===== src/rtl/conversion_bcd_binaire.sv =====
// Purpose: converts three captured BCD digits (hundreds, tens, units) into a
//          non-negative binary value 0..999 using shift-and-add times ten.
// Ports:
//   count    - clock, rising edge active
//   reset    - asynchronous active-high reset
//   start    - conversion request, sampled only when idle
//   centaine - BCD hundreds digit
//   dizaine  - BCD tens digit
//   unite    - BCD units digit
//   valeur   - registered converted value, held until the next successful conversion
//   done     - one-cycle pulse at the end of each accepted request
//   busy     - high while a conversion is in progress
//   erreur   - registered flag, last request held a digit greater than 9
module conversion_bcd_binaire #(
  parameter int unsigned WIDTH = 12
) (
  input  logic                    count,
  input  logic                    reset,
  input  logic                    start,
  input  logic [3:0]              centaine,
  input  logic [3:0]              dizaine,
  input  logic [3:0]              unite,
  output logic signed [WIDTH-1:0] valeur,
  output logic                    done,
  output logic                    busy,
  output logic                    erreur
);

  localparam int unsigned DIGIT_W = 4;

  typedef enum logic [2:0] {
    IDLE  = 3'd0,
    CHECK = 3'd1,
    CENT  = 3'd2,
    DIZ   = 3'd3,
    UNIT  = 3'd4
  } state_t;

  state_t               state_q,  state_d;
  logic [DIGIT_W-1:0]   cent_q,   cent_d;
  logic [DIGIT_W-1:0]   diz_q,    diz_d;
  logic [DIGIT_W-1:0]   unit_q,   unit_d;
  logic [WIDTH-1:0]     acc_q,    acc_d;
  logic [WIDTH-1:0]     valeur_q, valeur_d;
  logic                 done_q,   done_d;
  logic                 busy_q,   busy_d;
  logic                 erreur_q, erreur_d;

  // Multiply by ten as 8a + 2a, kept in WIDTH bits.
  function automatic logic [WIDTH-1:0] times_ten(input logic [WIDTH-1:0] a);
    return (a << 3) + (a << 1);
  endfunction

  // Next-state and datapath.
  always_comb begin
    state_d  = state_q;
    cent_d   = cent_q;
    diz_d    = diz_q;
    unit_d   = unit_q;
    acc_d    = acc_q;
    valeur_d = valeur_q;
    erreur_d = erreur_q;
    done_d   = 1'b0;

    case (state_q)
      IDLE: begin
        if (start) begin
          cent_d   = centaine;
          diz_d    = dizaine;
          unit_d   = unite;
          erreur_d = 1'b0;
          state_d  = CHECK;
        end
      end
      CHECK: begin
        if ((cent_q > 4'd9) || (diz_q > 4'd9) || (unit_q > 4'd9)) begin
          erreur_d = 1'b1;
          done_d   = 1'b1;
          state_d  = IDLE;
        end else begin
          state_d  = CENT;
        end
      end
      CENT: begin
        acc_d   = WIDTH'(cent_q);
        state_d = DIZ;
      end
      DIZ: begin
        acc_d   = times_ten(acc_q) + WIDTH'(diz_q);
        state_d = UNIT;
      end
      UNIT: begin
        valeur_d = times_ten(acc_q) + WIDTH'(unit_q);
        done_d   = 1'b1;
        state_d  = IDLE;
      end
      default: state_d = IDLE;
    endcase

    // Registered busy tracks the state register exactly.
    busy_d = (state_d != IDLE);
  end

  always_ff @(posedge count or posedge reset) begin
    if (reset) begin
      state_q  <= IDLE;
      cent_q   <= '0;
      diz_q    <= '0;
      unit_q   <= '0;
      acc_q    <= '0;
      valeur_q <= '0;
      done_q   <= 1'b0;
      busy_q   <= 1'b0;
      erreur_q <= 1'b0;
    end else begin
      state_q  <= state_d;
      cent_q   <= cent_d;
      diz_q    <= diz_d;
      unit_q   <= unit_d;
      acc_q    <= acc_d;
      valeur_q <= valeur_d;
      done_q   <= done_d;
      busy_q   <= busy_d;
      erreur_q <= erreur_d;
    end
  end

  assign valeur = $signed(valeur_q);
  assign done   = done_q;
  assign busy   = busy_q;
  assign erreur = erreur_q;

endmodule


===== config.mk =====
export PLATFORM = ihp-sg13g2
export DESIGN_NAME = conversion_bcd_binaire
export DESIGN_NICKNAME = d
export VERILOG_FILES = /design/src/rtl/conversion_bcd_binaire.sv
export SDC_FILE = /design/constraint.sdc
export NUM_CORES = 1
export LEC_CHECK = 0
export ABC_AREA = 1
export BUFFER_PORTS_ARGS = -buffer_cell sg13g2_buf_4
export CAP_MARGIN = 5
export CORE_ASPECT_RATIO = 0.5
export CORE_MARGIN = 25
export CORE_UTILIZATION = 52
export DETAILED_ROUTE_END_ITERATION = 16
export GPL_TIMING_DRIVEN = 0
export HOLD_SLACK_MARGIN = 0.03
export PLACE_DENSITY = 0.77
export SYNTH_ARGS = -nofsm -noshare
export SYNTH_HDL_FRONTEND = slang
export SYNTH_SLANG_ARGS = --single-unit

===== constraint.sdc =====
create_clock -name count -period 1.7 [get_ports count]
set_clock_uncertainty 0.2 [all_clocks]
set_input_delay 0.17 -clock count [delete_from_list [all_inputs] [get_ports count]]
set_output_delay 0.17 -clock count [all_outputs]
set_load 0.1 [all_outputs]

===== ihp-sg13g2_excerpts/config.mk =====
# From ihp-sg13g2/config.mk (excerpt)
# The design's config.mk overrides what is set with ?=.
export DONT_USE_CELLS += \
sg13g2_lgcp_1 \
sg13g2_sighold \
sg13g2_slgcp_1 \
sg13g2_dfrbp_2
export CORE_MARGIN ?= 17.5
export PLACE_DENSITY ?= 0.65
export MIN_ROUTING_LAYER    ?= Metal2
export MAX_ROUTING_LAYER    ?= Metal5

===== ihp-sg13g2_excerpts/tech.lef =====
# From ihp-sg13g2/lef/sg13g2_tech.lef (excerpt)
LAYER Metal1
  TYPE ROUTING ;
  DIRECTION HORIZONTAL ;
  PITCH 0.42 ;
  WIDTH 0.16 ;
END Metal1
LAYER Metal2
  TYPE ROUTING ;
  DIRECTION VERTICAL ;
  PITCH 0.48 ;
  WIDTH 0.20 ;
END Metal2
LAYER Metal3
  TYPE ROUTING ;
  DIRECTION HORIZONTAL ;
  PITCH 0.42 ;
  WIDTH 0.20 ;
END Metal3
LAYER Metal4
  TYPE ROUTING ;
  DIRECTION VERTICAL ;
  PITCH 0.48 ;
  WIDTH 0.20 ;
END Metal4
LAYER Metal5
  TYPE ROUTING ;
  DIRECTION HORIZONTAL ;
  PITCH 0.42 ;
  WIDTH 0.20 ;
END Metal5
# From ihp-sg13g2/lef/sg13g2_stdcell.lef (excerpt)
SITE CoreSite
  CLASS CORE ;
  SIZE 0.48 BY 3.78 ;
END CoreSite

===== ihp-sg13g2_excerpts/setRC.tcl =====
# From ihp-sg13g2/setRC.tcl (excerpt)
# kohm/um and pF/um, for estimates until the routed wires are extracted.
set_layer_rc -layer Metal2 -resistance 2.53519E-03 -capacitance 1.69121E-04
set_layer_rc -layer Metal3 -resistance 1.54329E-03 -capacitance 1.82832E-04
set_layer_rc -layer Metal4 -resistance 6.31424E-04 -capacitance 1.66454E-04
set_layer_rc -layer Metal5 -resistance 6.84051E-04 -capacitance 8.57431E-05
set_wire_rc -signal -resistance 2.07259E-03 -capacitance 1.73072E-04
set_wire_rc -clock -resistance 2.48603E-03 -capacitance 1.44812E-04

===== ihp-sg13g2_excerpts/cells.lib =====
/* An excerpt, not the whole library; the values are those that the flow read. It holds, for a
   selection of cell families, the type with the most total area after synthesis of the first run.
   It also covers part of the worst setup path after layout of the first run. Delay tables are given
   for some arcs of that path, cut to the rows and columns near its slews and loads. Where several
   tables fit an arc's edges, the slowest sets its delay; tables that set no delay on this path are
   left out. Everything else is left out. */
/* ihp-sg13g2/lib/sg13g2_stdcell_typ_1p20V_25C.lib */
library (sg13g2_stdcell_typ_1p20V_25C) {
  delay_model : table_lookup;
  capacitive_load_unit (1,pf);
  leakage_power_unit : "1pW";
  time_unit : "1ns";
  voltage_unit : "1V";
  nom_temperature : 25;
  nom_voltage : 1.2;
  operating_conditions (sg13g2_stdcell_typ_1p20V_25C) {
    process : 1;
    temperature : 25;
    voltage : 1.2;
  }
  lu_table_template (TIMING_DELAY_7x7ds1) {
    variable_1 : input_net_transition;
    variable_2 : total_output_net_capacitance;
  }
  cell (sg13g2_a21oi_2) {
    area : 14.5152;
    pin (Y) {
      direction : "output";
      function : "!((A1*A2)+B1)";
      timing () {
        related_pin : "B1";
        timing_sense : negative_unate;
        timing_type : combinational;
        when : "(A1 * !A2)";
        cell_fall (TIMING_DELAY_7x7ds1) {
          index_1 ("0.0966, 0.174");
          index_2 ("0.001, 0.0468, 0.078");
          values ( \
            "0.0394624, 0.119988, 0.157618", \
            "0.0497939, 0.154382, 0.198627" \
          );
        }
      }
    }
    pin (A1) {
      direction : "input";
      capacitance : 0.00581304;
    }
    pin (A2) {
      direction : "input";
      capacitance : 0.00608028;
    }
    pin (B1) {
      direction : "input";
      capacitance : 0.00564011;
    }
  }
  cell (sg13g2_and2_1) {
    area : 9.072;
    pin (X) {
      direction : "output";
      function : "(A*B)";
      timing () {
        related_pin : "A";
        timing_sense : positive_unate;
        timing_type : combinational;
        cell_fall (TIMING_DELAY_7x7ds1) {
          index_1 ("0.0186, 0.0966");
          index_2 ("0.001, 0.0234");
          values ( \
            "0.0563805, 0.112298", \
            "0.0899375, 0.147249" \
          );
        }
      }
    }
    pin (A) {
      direction : "input";
      capacitance : 0.00254256;
    }
    pin (B) {
      direction : "input";
      capacitance : 0.00253612;
    }
  }
  cell (sg13g2_buf_2) {
    area : 9.072;
    pin (X) {
      direction : "output";
      function : "A";
      timing () {
        related_pin : "A";
        timing_sense : positive_unate;
        timing_type : combinational;
        cell_rise (TIMING_DELAY_7x7ds1) {
          index_1 ("0.0186, 0.0966");
          index_2 ("0.001, 0.0468");
          values ( \
            "0.0560683, 0.126202", \
            "0.0935084, 0.164723" \
          );
        }
      }
    }
    pin (A) {
      direction : "input";
      capacitance : 0.00261926;
    }
  }
  cell (sg13g2_dfrbpq_1) {
    area : 48.9888;
    cell_leakage_power : 510.516;
    pin (Q) {
      direction : "output";
      function : "IQ";
    }
    pin (CLK) {
      direction : "input";
      capacitance : 0.00276968;
    }
    pin (D) {
      direction : "input";
      capacitance : 0.00141962;
    }
    pin (RESET_B) {
      direction : "input";
      capacitance : 0.00508666;
    }
    ff (IQ,IQN) {
      clear : "RESET_B'";
      clocked_on : "CLK";
      next_state : "D";
    }
  }
  cell (sg13g2_inv_1) {
    area : 5.4432;
    cell_leakage_power : 63.0032;
    pin (Y) {
      direction : "output";
      function : "!(A)";
    }
    pin (A) {
      direction : "input";
      capacitance : 0.00286745;
    }
  }
  cell (sg13g2_nand2_1) {
    area : 7.2576;
    cell_leakage_power : 81.2456;
    pin (Y) {
      direction : "output";
      function : "!(A*B)";
    }
    pin (A) {
      direction : "input";
      capacitance : 0.00288593;
    }
    pin (B) {
      direction : "input";
      capacitance : 0.00297812;
    }
  }
  cell (sg13g2_nand2_2) {
    area : 10.8864;
    pin (Y) {
      direction : "output";
      function : "!(A*B)";
      timing () {
        related_pin : "A";
        timing_sense : negative_unate;
        timing_type : combinational;
        cell_fall (TIMING_DELAY_7x7ds1) {
          index_1 ("0.0186, 0.0966, 0.174");
          index_2 ("0.001, 0.0468, 0.078");
          values ( \
            "0.027759, 0.128487, 0.194985", \
            "0.0486642, 0.169885, 0.237191", \
            "0.0604594, 0.205843, 0.277278" \
          );
        }
      }
    }
    pin (A) {
      direction : "input";
      capacitance : 0.00559162;
    }
    pin (B) {
      direction : "input";
      capacitance : 0.00571313;
    }
  }
  cell (sg13g2_nor2_1) {
    area : 7.2576;
    cell_leakage_power : 82.9235;
    pin (Y) {
      direction : "output";
      function : "!(A+B)";
    }
    pin (A) {
      direction : "input";
      capacitance : 0.00304068;
    }
    pin (B) {
      direction : "input";
      capacitance : 0.00291906;
    }
  }
  cell (sg13g2_nor2_2) {
    area : 10.8864;
    pin (Y) {
      direction : "output";
      function : "!(A+B)";
      timing () {
        related_pin : "B";
        timing_sense : negative_unate;
        timing_type : combinational;
        cell_rise (TIMING_DELAY_7x7ds1) {
          index_1 ("0.0186, 0.0966, 0.174");
          index_2 ("0.001, 0.0234");
          values ( \
            "0.0310609, 0.0993172", \
            "0.0515849, 0.133242", \
            "0.062146, 0.161613" \
          );
        }
      }
    }
    pin (A) {
      direction : "input";
      capacitance : 0.00580332;
    }
    pin (B) {
      direction : "input";
      capacitance : 0.00560432;
    }
  }
  cell (sg13g2_o21ai_1) {
    area : 9.072;
    pin (Y) {
      direction : "output";
      function : "!((A1+A2)*B1)";
      timing () {
        related_pin : "A1";
        timing_sense : negative_unate;
        timing_type : combinational;
        cell_rise (TIMING_DELAY_7x7ds1) {
          index_1 ("0.0186, 0.0966");
          index_2 ("0.001, 0.0234");
          values ( \
            "0.0668415, 0.223627", \
            "0.0953483, 0.256032" \
          );
        }
      }
    }
    pin (A1) {
      direction : "input";
      capacitance : 0.00337155;
    }
    pin (A2) {
      direction : "input";
      capacitance : 0.0033406;
    }
    pin (B1) {
      direction : "input";
      capacitance : 0.00320963;
    }
  }
  cell (sg13g2_xnor2_1) {
    area : 14.5152;
    cell_leakage_power : 194.767;
    pin (Y) {
      direction : "output";
      function : "!(A^B)";
    }
    pin (A) {
      direction : "input";
      capacitance : 0.00562179;
    }
    pin (B) {
      direction : "input";
      capacitance : 0.00508831;
    }
  }
}

# [Cells and area after synthesis of the first run, for the excerpt's cell types]
[synth_cells_by_type] lib_cell="dfrbpq_1" count=41 total_area_um2=2008.5
[synth_cells_by_type] lib_cell="nand2_1" count=52 total_area_um2=377.4
[synth_cells_by_type] lib_cell="xnor2_1" count=16 total_area_um2=232.2
[synth_cells_by_type] lib_cell="inv_1" count=33 total_area_um2=179.6
[synth_cells_by_type] lib_cell="nor2_1" count=24 total_area_um2=174.2
[synth_cells_by_type] lib_cell="o21ai_1" count=17 total_area_um2=154.2
[synth_cells_by_type] lib_cell="nor2_2" count=8 total_area_um2=87.1
[synth_cells_by_type] lib_cell="nand2_2" count=5 total_area_um2=54.4
[synth_cells_by_type] lib_cell="and2_1" count=3 total_area_um2=27.2
[synth_cells_by_type] lib_cell="a21oi_2" count=1 total_area_um2=14.5
[synth_cells_by_type] lib_cell="other types (13)" count=67 total_area_um2=747.5
[synth_cells_by_type] lib_cell="all cells" count=267 total_area_um2=4056.9

# [Worst setup path after layout of the first run, arc by arc]
# Loads are pin plus wire capacitance. Wire resistance can move a delay away from a plain table lookup.
[layout_launch] kind="reg2reg" launch_clock_arrival_ns=0.2219
[layout_path_arcs] lib_cell="dfrbpq_2" pins="CLK to Q" edge_in_out="rise to rise" input_wire_delay_ns=0.0000 in_slew_ns=0.0426 fanout=5 load_pF=0.0266 cell_delay_ns=0.2188
[layout_path_arcs] lib_cell="buf_2" pins="A to X" edge_in_out="rise to rise" input_wire_delay_ns=0.0002 in_slew_ns=0.0654 fanout=2 load_pF=0.0113 cell_delay_ns=0.0944
[layout_path_arcs] lib_cell="nand2_1" pins="A to Y" edge_in_out="rise to fall" input_wire_delay_ns=0.0001 in_slew_ns=0.0354 fanout=4 load_pF=0.0152 cell_delay_ns=0.0972
[layout_path_arcs] lib_cell="nor2_1" pins="B to Y" edge_in_out="fall to rise" input_wire_delay_ns=0.0002 in_slew_ns=0.0971 fanout=1 load_pF=0.0089 cell_delay_ns=0.1096
[layout_path_arcs] lib_cell="a21oi_2" pins="B1 to Y" edge_in_out="rise to fall" input_wire_delay_ns=0.0002 in_slew_ns=0.0993 fanout=3 load_pF=0.0159 cell_delay_ns=0.0662
[layout_path_arcs] lib_cell="nor2_2" pins="A to Y" edge_in_out="fall to rise" input_wire_delay_ns=0.0002 in_slew_ns=0.0722 fanout=1 load_pF=0.0068 cell_delay_ns=0.0739
[layout_path_arcs] lib_cell="nor2_2" pins="A to Y" edge_in_out="rise to fall" input_wire_delay_ns=0.0001 in_slew_ns=0.0492 fanout=2 load_pF=0.0118 cell_delay_ns=0.0496
[layout_path_arcs] lib_cell="nor2_2" pins="B to Y" edge_in_out="fall to rise" input_wire_delay_ns=0.0002 in_slew_ns=0.0337 fanout=1 load_pF=0.0066 cell_delay_ns=0.0526
[layout_path_arcs] lib_cell="inv_2" pins="A to Y" edge_in_out="rise to fall" input_wire_delay_ns=0.0000 in_slew_ns=0.0487 fanout=3 load_pF=0.0144 cell_delay_ns=0.0430
[layout_path_arcs] lib_cell="nor2_2" pins="A to Y" edge_in_out="fall to rise" input_wire_delay_ns=0.0001 in_slew_ns=0.0322 fanout=2 load_pF=0.0093 cell_delay_ns=0.0686
[layout_path_arcs] lib_cell="nand2_2" pins="A to Y" edge_in_out="rise to fall" input_wire_delay_ns=0.0001 in_slew_ns=0.0607 fanout=2 load_pF=0.0123 cell_delay_ns=0.0664
[layout_path_arcs] lib_cell="nor2_2" pins="A to Y" edge_in_out="fall to rise" input_wire_delay_ns=0.0002 in_slew_ns=0.0566 fanout=2 load_pF=0.0102 cell_delay_ns=0.0797
[layout_path_arcs] lib_cell="nand2b_2" pins="B to Y" edge_in_out="rise to fall" input_wire_delay_ns=0.0001 in_slew_ns=0.0647 fanout=2 load_pF=0.0074 cell_delay_ns=0.0558
[layout_path_arcs] lib_cell="nand2b_2" pins="A_N to Y" edge_in_out="fall to fall" input_wire_delay_ns=0.0000 in_slew_ns=0.0418 fanout=3 load_pF=0.0147 cell_delay_ns=0.1267
[layout_path_arcs] lib_cell="and2_1" pins="A to X" edge_in_out="fall to fall" input_wire_delay_ns=0.0001 in_slew_ns=0.0580 fanout=1 load_pF=0.0074 cell_delay_ns=0.0896
[layout_path_arcs] lib_cell="o21ai_1" pins="A1 to Y" edge_in_out="fall to rise" input_wire_delay_ns=0.0001 in_slew_ns=0.0334 fanout=1 load_pF=0.0024 cell_delay_ns=0.0824
[layout_path_end] t_arrival_ns=1.5981 t_required_ns=1.5978 slack_ns=-0.0003

==> parameters.txt, run 1 <==
Parameter                              Value

Final layout
  Utilization of the core after routing ... 69.5%
  Final Net Count ... 374
  Post-Layout Cell Count ... 364
  Antenna cell count ... 0
  Layout-stage area growth over the synthesis result ... 28.8%
  Share of final-layout standard cells stronger than drive strength 1 ... 23.9%

Critical path
  Reg2Reg Depth ... 15
  Cell seen most often among critical-path stages ... sg13g2_nor2_2
  Endpoint class of the critical path ... register
  Instance count on the critical path ... 15
  WP data required ... 1600 ps
  Worst Path Arrival ... 1600 ps
  Maximum fanout count along the critical path ... 5
  Number of buffers and inverters on the critical path ... 2
  Cell Chain, Critical Path ... buf_2 > nand2_1 > nor2_1 > a21oi_2 > nor2_2 > nor2_2 > nor2_2 > inv_2 > nor2_2 > nand2_2 > nor2_2 > nand2b_2 > nand2b_2 > and2_1 > o21ai_1
  Max stage delay cell, worst path ... sg13g2_dfrbpq_2
  Kind of cell with the highest combined delay on the critical path ... simple AND/OR/NAND/NOR gates
  Startpoint Class ... register
  Setup Crit Path Kind ... register to register
  Critical path's largest stage delay ... 220 ps

STA
  Worst slew margin relative to its limit ... 90.5%
  Worst-Margin Slew ... 237 ps
  Worst hold-check slack ... 69.0 ps
  Total Negative Setup Slacks ... -0.272 ps
  Fmax ... 588 MHz
  Setup violation total in the final timing report ... 1
  Fraction of the cycle the final worst path needs ... 100%
  RSZ-0062 raised after global routing ... yes
  Pins over their fanout limit ... 0
  Slew Limit Fails ... 0
  Post-layout worst setup margin ... -0.272 ps
  Final hold vios ... 0
  Minimum period implied by the final worst setup slack ... 1700 ps

Die
  Floorplan core area ... 7520 um2
  Starting utilization of the core area ... 54.0%
  # IOs ... 30
  Die width ... 175 um
  Die area ... 19700 um2
  Count of inserted tapcells ... 0
  Cell Rows ... 16
  Height of the chip ... 112 um

Yosys
  Most frequent cells after synthesis ... 52 x sg13g2_nand2_1, 41 x sg13g2_dfrbpq_1, 33 x sg13g2_inv_1, 24 x sg13g2_nor2_1
  Library cell occupying the most area in the post-synthesis netlist ... sg13g2_dfrbpq_1
  Post-synthesis share of cell area spent on and, or, nand and nor gates ... 24.3%
  Post-synthesis compound-gate area fraction ... 8.05%
  Count of state elements after synthesis ... 41
  Synthesized cell area ... 4060 um2
  Combinational family with the most area after synthesis ... simple AND/OR/NAND/NOR gates
  Portion of the post-synthesis area used by sequential elements ... 49.5%
  Synth top area share ... 49.5%
  Synthesized netlist net count ... 282
  Average cell area after synthesis ... 15.2 um2
  Number of distinct library cells after synthesis ... 23
  Most frequently used cell type in the post-synthesis netlist ... sg13g2_nand2_1
  Number of cells produced by synthesis ... 267
  Count of synthesis-stage warnings from yosys ... 1
  Dominant synthesized flop cell ... sg13g2_dfrbpq_1
  Leading post-synthesis cells by cell area ... sg13g2_dfrbpq_1 50%, sg13g2_nand2_1 9.3%, sg13g2_xnor2_1 5.7%, sg13g2_inv_1 4.4%, sg13g2_nor2_1 4.3%
  Proportion of synthesized area in mux cells ... 4.03%
  Xor/xnor share of the synthesized area ... 8.59%

CTS
  Clock transition at path regs ... 40 ps
  H-tree depth reported by CTS ... 3
  Inserted Clock Buffers ... 9
  Clock root buffer ... sg13g2_buf_4
  Maximum count of clock buffers along a single path ... 2
  TritonCTS clock tree ... built
  Insertion delay of the later-clocked pin in the worst-skew pair ... 220 ps
  Number of sinks on the clock net ... 41

Detailed routing
  Starting DRC count in detailed routing ... 138
  Post-DR wirelength/cell ... 20.9 um
  Amount of wire on Metal4 after detailed routing ... 287 um
  # DRC ... 0
  Count of nets left with antenna violations after detail routing ... 0
  Detailed-route via count ... 1987
  Metal2 layer wirelength in the final routing ... 4340 um
  Aggregate routed wire length ... 7600 um
  WL Metal3 ... 2940 um
  DR vias/cell ... 5.46
  Detailed-router iteration count before antenna repair ... 4

Place
  Final HPWL DP ... 5480 um
  Post-Place Cells ... 307
  Number of I/O port buffers ... 29
  Global placer's final weighted congestion ... 0.472

Power and ir drop
  Leakage power ... 0.183 uW
  Pwr/cell area ... 964 nW/um2
  Power share of the sequential group ... 42.2%
  Combinational share of power ... 49.3%
  Part of the total power dissipated in the clock network ... 8.5%
  Int Pwr ... 3070 uW
  Maximum VDD drop ... 11.3 mV
  Switch Pwr ... 1960 uW
  Switching fraction of total power ... 39.0%

GRT
  Global-route usage over all layers ... 5.19%
  Initial antenna violation count ... 0
  Pin count of the biggest net entering global routing ... 9
  Total grt overflow ... 0
  First-pass GRT wire length ... 11800 um
  Via count of the first global-routing pass ... 1944

Worst hold path
  Hold/Removal Path Class ... input port to async pin

Status
  Violations in the final reports ... setup timing
  Status ... finished with violations

Flow run
  Total of max-cap violations ... 0
[worst reg2reg max path: cells and delay by family (launching register included)]
family                 cells  stage delay [ps]
and+or+nand+nor           11              880
AOI/OAI and AO/OA          2              150
buffers and inverters      2              130
DFF                        1              220
[kinds of logic after synthesis]
kind of cell / count (synthesis)
buffers and inverters: 39
and+or+nand+nor: 119
AOI/OAI and AO/OA: 35
muxes: 9
xor gates and xnor gates: 24
DFF: 41
[registers in the layout, indices dropped and copies added, names as in the netlist, 3 cells and up]
signal	flops
acc_q	11
cent_q	4
diz_q	4
state_q	3
unit_q	4
valeur	12
[routing by layer]
| metal | up-vias | global-route usage, % | share of wire, % |
|---|---|---|---|
| Metal5 | - | 0 | 0.29 |
| Metal4 | 3 | 0 | 3.8 |
| Metal3 | 46 | 7.47 | 39 |
| Metal2 | 868 | 14.1 | 57 |
| Metal1 | 1070 | - | - |
[per-stage QoR]
stage | worst slack (ps) | power, uW | cell area (um2)
2_1_floorplan | 83.5 | 3800 | 4060
6_report | -0.272 | 5040 | 5230
4_1_cts | -10.0 | 4840 | 5020
3_3_place_gp | -63.6 | 4220 | 4480
3_5_place_dp | -119 | 4310 | 4560
5_1_grt | -133 | 5340 | 5230
[cell type report]
type,count,area (um2)
multi-input cells,187,1890
clock buffers,9,131
clock inverters,7,38.1
inverters,35,198
repair buffers,81,924
plain buffers,4,29.0
flip-flops and latches,41,2020
fillers,343,2290
[power by group through the flow]
stage / Clock, uW / Combinational (uW) / Sequential, uW
after floorplan: 0 / 1170 / 2630
after global placement: 0 / 2100 / 2130
after detailed placement: 0 / 2170 / 2140
after CTS: 440 / 2280 / 2120
after global routing: 485 / 2690 / 2170
final: 429 / 2480 / 2130
[worst paths after layout]
kind / from / to / slack [ps]
min reg2reg: valeur[1] / valeur[1] / 100
min: reset / acc_q[9] / 70
min in group count: valeur[1] / valeur[1] / 100
max reg2reg: acc_q[0] / acc_q[10] / -0.3
max in group asynchronous: reset / cent_q[1] / 560
max: acc_q[0] / acc_q[10] / -0.3
[timing repair]
item | in CTS | in global routing
endpoints found under the hold margin | 12 | 0
setup endpoints to repair | 11 | 11
setup buffers | 11 | 18
hold buffers | 12 | 0
resized for setup | 6 | 22
pin swaps | 4 | 20
[layout by cell type, fill, tap and decap left out, drive strengths merged, types with 12 or more instances in the layout]
cell type and instances:
buf 82, xnor2 16, dlygate4sd3 12, inv 42, dfrbpq 41, nand2 57
o21ai 17, a21oi 16, nor2 32, nand3 17
Note: power is estimated with default switching activity, not from simulation.
==> run 2: changes to the inputs <==
--- a/config.mk
+++ b/config.mk
@@ -11,10 +11,11 @@
 export CORE_ASPECT_RATIO = 0.5
 export CORE_MARGIN = 25
 export CORE_UTILIZATION = 52
+export CTS_CLUSTER_DIAMETER = 200
 export DETAILED_ROUTE_END_ITERATION = 16
 export GPL_TIMING_DRIVEN = 0
 export HOLD_SLACK_MARGIN = 0.03
-export PLACE_DENSITY = 0.77
+export PLACE_DENSITY_LB_ADDON = 0.12
 export SYNTH_ARGS = -nofsm -noshare
 export SYNTH_HDL_FRONTEND = slang
 export SYNTH_SLANG_ARGS = --single-unit
==> parameters.txt, run 2 (synthesized netlist as in run 1, its figures left out) <==
Parameter                              Value

Status
  Status ... completed

GRT
  Pin count of the biggest net entering global routing ... 9 (unchanged)
  First-pass GRT wire length ... 11800 um (-0.79%)
  Via count of the first global-routing pass ... 1979 (+1.8%)
  Total grt overflow ... 0 (unchanged)
  Global-route usage over all layers ... 5.22% (+0.035 points)
  Initial antenna violation count ... 0 (unchanged)

Die
  Height of the chip ... 112 um (unchanged)
  Count of inserted tapcells ... 0 (unchanged)
  Die width ... 175 um (unchanged)
  Die area ... 19700 um2 (unchanged)
  Floorplan core area ... 7520 um2 (unchanged)
  # IOs ... 30 (unchanged)
  Cell Rows ... 16 (unchanged)
  Starting utilization of the core area ... 54.0% (unchanged)

STA
  Minimum period implied by the final worst setup slack ... 1690 ps (-7.82 ps)
  Post-layout worst setup margin ... 7.55 ps (+7.82 ps)
  Pins over their fanout limit ... 0 (unchanged)
  Slew Limit Fails ... 0 (unchanged)
  Setup violation total in the final timing report ... 0 (-1)
  Worst-Margin Slew ... 251 ps (+13.7 ps)
  Fraction of the cycle the final worst path needs ... 99.6% (-0.46 points)
  Final hold vios ... 0 (unchanged)
  Fmax ... 591 MHz (+0.46%)
  Worst slew margin relative to its limit ... 90.0% (-0.55 points)
  RSZ-0062 raised after global routing ... yes

CTS
  Number of sinks on the clock net ... 41 (unchanged)
  H-tree depth reported by CTS ... 3 (unchanged)
  Insertion delay of the later-clocked pin in the worst-skew pair ... 230 ps (about the same)
  Clock root buffer ... sg13g2_buf_4
  TritonCTS clock tree ... built
  Inserted Clock Buffers ... 9 (unchanged)
  Maximum count of clock buffers along a single path ... 2 (unchanged)
  Clock transition at path regs ... 40 ps (about the same)

Detailed routing
  Starting DRC count in detailed routing ... 75 (-46%)
  Metal2 layer wirelength in the final routing ... 3950 um (-9.2%)
  Aggregate routed wire length ... 7310 um (-3.8%)
  WL Metal3 ... 3130 um (+6.5%)
  # DRC ... 0 (unchanged)
  Detailed-route via count ... 1909 (-3.9%)
  Amount of wire on Metal4 after detailed routing ... 226 um (-21%)
  Count of nets left with antenna violations after detail routing ... 0 (unchanged)
  Detailed-router iteration count before antenna repair ... 4 (unchanged)
  Post-DR wirelength/cell ... 20.2 um (-3.3%)
  DR vias/cell ... 5.27 (-3.4%)

Place
  Post-placement worst setup slack ... -171 ps (-52.8 ps)
  Global placer's final weighted congestion ... 0.489 (+3.7%)
  DP Area ... 4550 um2 (-0.16%)
  Final HPWL DP ... 5420 um (-1.1%)
  Number of I/O port buffers ... 29 (unchanged)

Critical path
  Worst Path Arrival ... 1590 ps (about the same)
  Reg2reg setup slack ... 8 ps (about the same)
  Reg2Reg Depth ... 15 (unchanged)
  Maximum fanout count along the critical path ... 5 (unchanged)
  WP data required ... 1600 ps (about the same)
  Setup Crit Path Kind ... register to register
  Launching point of the worst reg2reg path ... acc_q[0]
  Critical register-to-register path endpoint ... acc_q[10]
  Startpoint Class ... register
  Endpoint class of the critical path ... register

Final layout
  Number of flip-flops under the largest register name ... 12 (unchanged)
  Post-route cell area ... 5200 um2 (-0.59%)
  Share of final-layout standard cells stronger than drive strength 1 ... 22.4% (-1.5 points)
  Most common library cell in the layout ignoring fill and taps ... sg13g2_nand2_1
  Leading cell types in the layout, fill and taps excluded ... 43 x sg13g2_nand2_1, 40 x sg13g2_buf_1, 38 x sg13g2_inv_1, 38 x sg13g2_buf_4, 36 x sg13g2_dfrbpq_1
  Antenna cell count ... 0 (unchanged)
  Final Net Count ... 372 (-0.53%)
  Layout-stage area growth over the synthesis result ... 28.1%

Worst hold path
  Hold/Removal Path Class ... input port to async pin

Flow run
  Total of max-cap violations ... 0 (unchanged)

Power and ir drop
  Pwr/cell area ... 962 nW/um2 (-0.19%)
  Leakage power ... 0.182 uW (-0.87%)
  Power consumption ... 5000 uW (-0.78%)
  Maximum VDD drop ... 13.3 mV (+17%)
## run 2: worst max-delay path by stage
stage | from | endpoint | slack [ps] | cells past startpoint
floorplan | acc_q[0] | acc_q[10] | 80 | 14
global placement | acc_q[0] | valeur[11] | -80 | 14
detailed placement | acc_q[0] | valeur[11] | -170 | 13
CTS | acc_q[1] | valeur[11] | 6 | 18
global route | acc_q[0] | acc_q[10] | -130 | 15
finish | acc_q[0] | acc_q[10] | 8 | 15
## run 2: worst max-delay path, stage by stage (launching register included)
cell and delay [ps]:
sg13g2_dfrbpq_2 220, sg13g2_xnor2_1 120, sg13g2_buf_2 110, sg13g2_xnor2_1 90, sg13g2_inv_2 60, sg13g2_nor2_2 80
sg13g2_nor2_2 60, sg13g2_nor2_2 50, sg13g2_inv_2 40, sg13g2_nor2_2 70, sg13g2_nand2_2 70, sg13g2_nor2_2 80
sg13g2_nand2b_2 50, sg13g2_nand2b_2 110, sg13g2_and2_1 90, sg13g2_o21ai_1 70
## run 2: per-layer routing
layer   part of all wire, %  GRT usage (%)
Metal5                    0              0
Metal4                  3.1          0.140
Metal3                   43           8.26
Metal2                   54           13.1
## run 2: where the power goes
part | total (uW) | internal, uW | switching [uW]
sequential | 2120 | 1910 | 217
clock | 432 | 207 | 225
combinational | 2440 | 940 | 1500
## run 2: repair_timing
| item | CTS | global route |
|---|---|---|
| endpoints found under the hold margin | 12 | 0 |
| resized for setup | 7 | 17 |
| pin swaps | 2 | 17 |
| hold buffers | 12 | 0 |
| setup endpoints to repair | 11 | 13 |
| setup buffers | 11 | 17 |
## run 2: layout make-up
type / instances / area (um2)
Multi-Input combinational cell: 187 / 1890
Clock buffer: 9 / 131
Clock inverter: 7 / 38.1
Timing Repair Buffer: 79 / 896
Sequential cell: 41 / 2020
Buffer: 4 / 29.0
Fill cell: 354 / 2320
Inverter: 35 / 198
## run 2: per-stage QoR
stage	instances	hold slack (ps)	utilization [%]	TNS, ps
after floorplan	267	78.0	-	0
after global placement	296	82.2	59.6	-209
after detailed placement	306	85.5	60.5	-681
after CTS	345	99.2	66.7	0
after global routing	362	102	69.1	-440
final	362	97.1	69.1	0
==> run 3: changes to the inputs <==
--- a/config.mk
+++ b/config.mk
@@ -16,6 +16,7 @@
 export GPL_TIMING_DRIVEN = 0
 export HOLD_SLACK_MARGIN = 0.03
 export PLACE_DENSITY_LB_ADDON = 0.12
+export SETUP_SLACK_MARGIN = 0.3
 export SYNTH_ARGS = -nofsm -noshare
 export SYNTH_HDL_FRONTEND = slang
 export SYNTH_SLANG_ARGS = --single-unit
==> parameters.txt, run 3 (synthesized netlist as in run 1, its figures left out) <==
Parameter                              Value

Status
  Status ... finished with violations
  Violations in the final reports ... setup timing

Die
  Count of inserted tapcells ... 0 (unchanged)
  Starting utilization of the core area ... 54.0% (unchanged)
  Floorplan core area ... 7520 um2 (unchanged)
  Height of the chip ... 112 um (unchanged)
  Die width ... 175 um (unchanged)
  Die area ... 19700 um2 (unchanged)
  Cell Rows ... 16 (unchanged)
  # IOs ... 30 (unchanged)

Critical path
  WP data required ... 1600 ps (about the same)
  Endpoint class of the critical path ... register
  Critical path's largest stage delay ... 210 ps (about the same)
  Maximum fanout count along the critical path ... 4 (-1)
  Cell Chain, Critical Path ... xnor2_1 > xnor2_1 > inv_2 > nor2_2 > nor2_2 > nor2_2 > inv_2 > nor2_2 > nand2_2 > nor2_2 > buf_1 > buf_2 > inv_2 > nand2_2 > nand3_1 > o21ai_1
  Reg2Reg Depth ... 16 (+1)
  Reg2reg setup slack ... -20 ps (-30 ps)
  Cell seen most often among critical-path stages ... sg13g2_nor2_2
  Launching point of the worst reg2reg path ... acc_q[2]
  Critical register-to-register path endpoint ... acc_q[8]
  Worst Path Arrival ... 1620 ps (+30 ps)
  Max stage delay cell, worst path ... sg13g2_dfrbpq_2
  Startpoint Class ... register
  Crit. Startpoint ... acc_q[2]
  Setup Crit Path Kind ... register to register

Power and ir drop
  Power consumption ... 5310 uW (+6.3%)
  Leakage power ... 0.161 uW (-12%)
  Maximum VDD drop ... 16.6 mV (+25%)
  Pwr/cell area ... 959 nW/um2 (-0.29%)

STA
  Pins over their fanout limit ... 0 (unchanged)
  Minimum period implied by the final worst setup slack ... 1720 ps (+27.6 ps)
  Final hold vios ... 0 (unchanged)
  Fraction of the cycle the final worst path needs ... 101% (+1.6 points)
  Post-layout worst setup margin ... -20.0 ps (-27.6 ps)
  Slew Limit Fails ... 0 (unchanged)
  Fmax ... 581 MHz (-1.6%)
  Worst-Margin Slew ... 237 ps (-13.5 ps)
  Setup violation total in the final timing report ... 2 (+2)
  Worst hold-check slack ... 55.6 ps (-41.5 ps)
  Worst slew margin relative to its limit ... 90.5% (+0.54 points)
  RSZ-0062 raised after global routing ... yes

Final layout
  Layout-stage area growth over the synthesis result ... 36.6%
  Utilization of the core after routing ... 73.7% (+4.6 points)
  Most common library cell in the layout ignoring fill and taps ... sg13g2_buf_1
  Area of all sequential standard cells ... 2020 um2 (about the same)
  Number of flip-flops under the largest register name ... 12 (unchanged)
  Filler Cells Inserted ... 351 (-0.85%)
  Leading cell types in the layout, fill and taps excluded ... 70 x sg13g2_buf_1, 41 x sg13g2_nand2_1, 39 x sg13g2_buf_4, 37 x sg13g2_dfrbpq_1, 35 x sg13g2_inv_1
  Total area of multi-input combinational cells ... 1900 um2 (+0.67%)
  Share of final-layout standard cells stronger than drive strength 1 ... 23.9% (+1.5 points)
  Final Net Count ... 412 (+11%)
  Antenna cell count ... 0 (unchanged)

CTS
  H-tree depth reported by CTS ... 3 (unchanged)
  Number of sinks on the clock net ... 41 (unchanged)
  TritonCTS clock tree ... built
  Inserted Clock Buffers ... 9 (unchanged)
  Clock root buffer ... sg13g2_buf_4
  Clock transition at path regs ... 50 ps (about the same)
  Maximum count of clock buffers along a single path ... 2 (unchanged)
  Insertion delay of the later-clocked pin in the worst-skew pair ... 230 ps (about the same)

Worst hold path
  Hold/Removal Path Class ... input port to async pin

Place
  Number of I/O port buffers ... 29 (unchanged)
  Final HPWL DP ... 5600 um (+3.4%)
  Global placer's final weighted congestion ... 0.491 (+0.29%)

GRT
  Pin count of the biggest net entering global routing ... 9 (unchanged)
  Initial antenna violation count ... 0 (unchanged)
  First-pass GRT wire length ... 13100 um (+11%)
  Total grt overflow ... 0 (unchanged)
  Global-route usage over all layers ... 5.75% (+0.53 points)
  Via count of the first global-routing pass ... 2136 (+7.9%)

Detailed routing
  # DRC ... 0 (unchanged)
  Aggregate routed wire length ... 8190 um (+12%)
  Detailed-router iteration count before antenna repair ... 4 (unchanged)
  Detailed-route via count ... 2091 (+9.5%)
  Post-DR wirelength/cell ... 20.4 um (+0.88%)
  DR vias/cell ... 5.20 (-1.4%)
  Count of nets left with antenna violations after detail routing ... 0 (unchanged)
  Starting DRC count in detailed routing ... 177 (+140%)

Flow run
  Total of max-cap violations ... 0 (unchanged)
[run 3: cell count changes in the layout (fill, tap and decap cells not counted), sizes merged]
cell,delta
buf,+40
[run 3: final cells by class]
class / instances / area share [%]
Sequential cell: 41 / 36.4
Multi-Input combinational cell: 187 / 34.3
Timing Repair Buffer: 119 / 22.1
Inverter: 35 / 3.67
Clock buffer: 9 / 2.36
Clock inverter: 7 / 0.688
Buffer: 4 / 0.557
[run 3: metal layers]
layer   vias up  wire (um)  GRT usage (%)
Metal1     1150          -              -
Metal2      908       4800           15.2
Metal3       33       3220           8.61
Metal4        0        161              0
Metal5        -          0              0
[run 3: worst max-delay path by stage]
stage | end | slack [ps]
2_1_floorplan | acc_q[10] | 120
3_3_place_gp | valeur[11] | -10
3_5_place_dp | valeur[11] | -90
4_1_cts | acc_q[10] | 80
5_1_grt | acc_q[8] | -130
6_report | acc_q[8] | -20
[run 3: worst max-delay path, delay by kind of cell (launching register included)]
| kind | cells | cell delay (ps) |
|---|---|---|
| xor+xnor | 2 | 350 |
| buf+inv | 5 | 300 |
| simple gates | 8 | 490 |
| compound gates | 1 | 50 |
| flops | 1 | 210 |
[run 3: report_power, final]
part | total (uW) | switching [uW] | internal (uW)
registers | 2120 | 219 | 1900
logic | 2750 | 1630 | 1120
clock network | 442 | 235 | 207
total | 5310 | 2080 | 3230
[run 3: timing repair]
| item | CTS | global route |
|---|---|---|
| setup endpoints to repair | 29 | 24 |
| hold buffers | 12 | 0 |
| setup buffers | 56 | 11 |
| gates resized for setup | 25 | 15 |
| pin swaps | 31 | 16 |
| endpoints found under the hold margin | 12 | 0 |
[run 3: metrics by stage]
step	instances	area [um2]	setup slack, ps	TNS [ps]
2_1_floorplan	267	4060	123	0
6_report	402	5540	-20.0	-30.2
3_3_place_gp	296	4480	-11.9	-20.0
5_1_grt	402	5540	-129	-1070
4_1_cts	391	5410	76.3	0
3_5_place_dp	307	4560	-86.9	-553
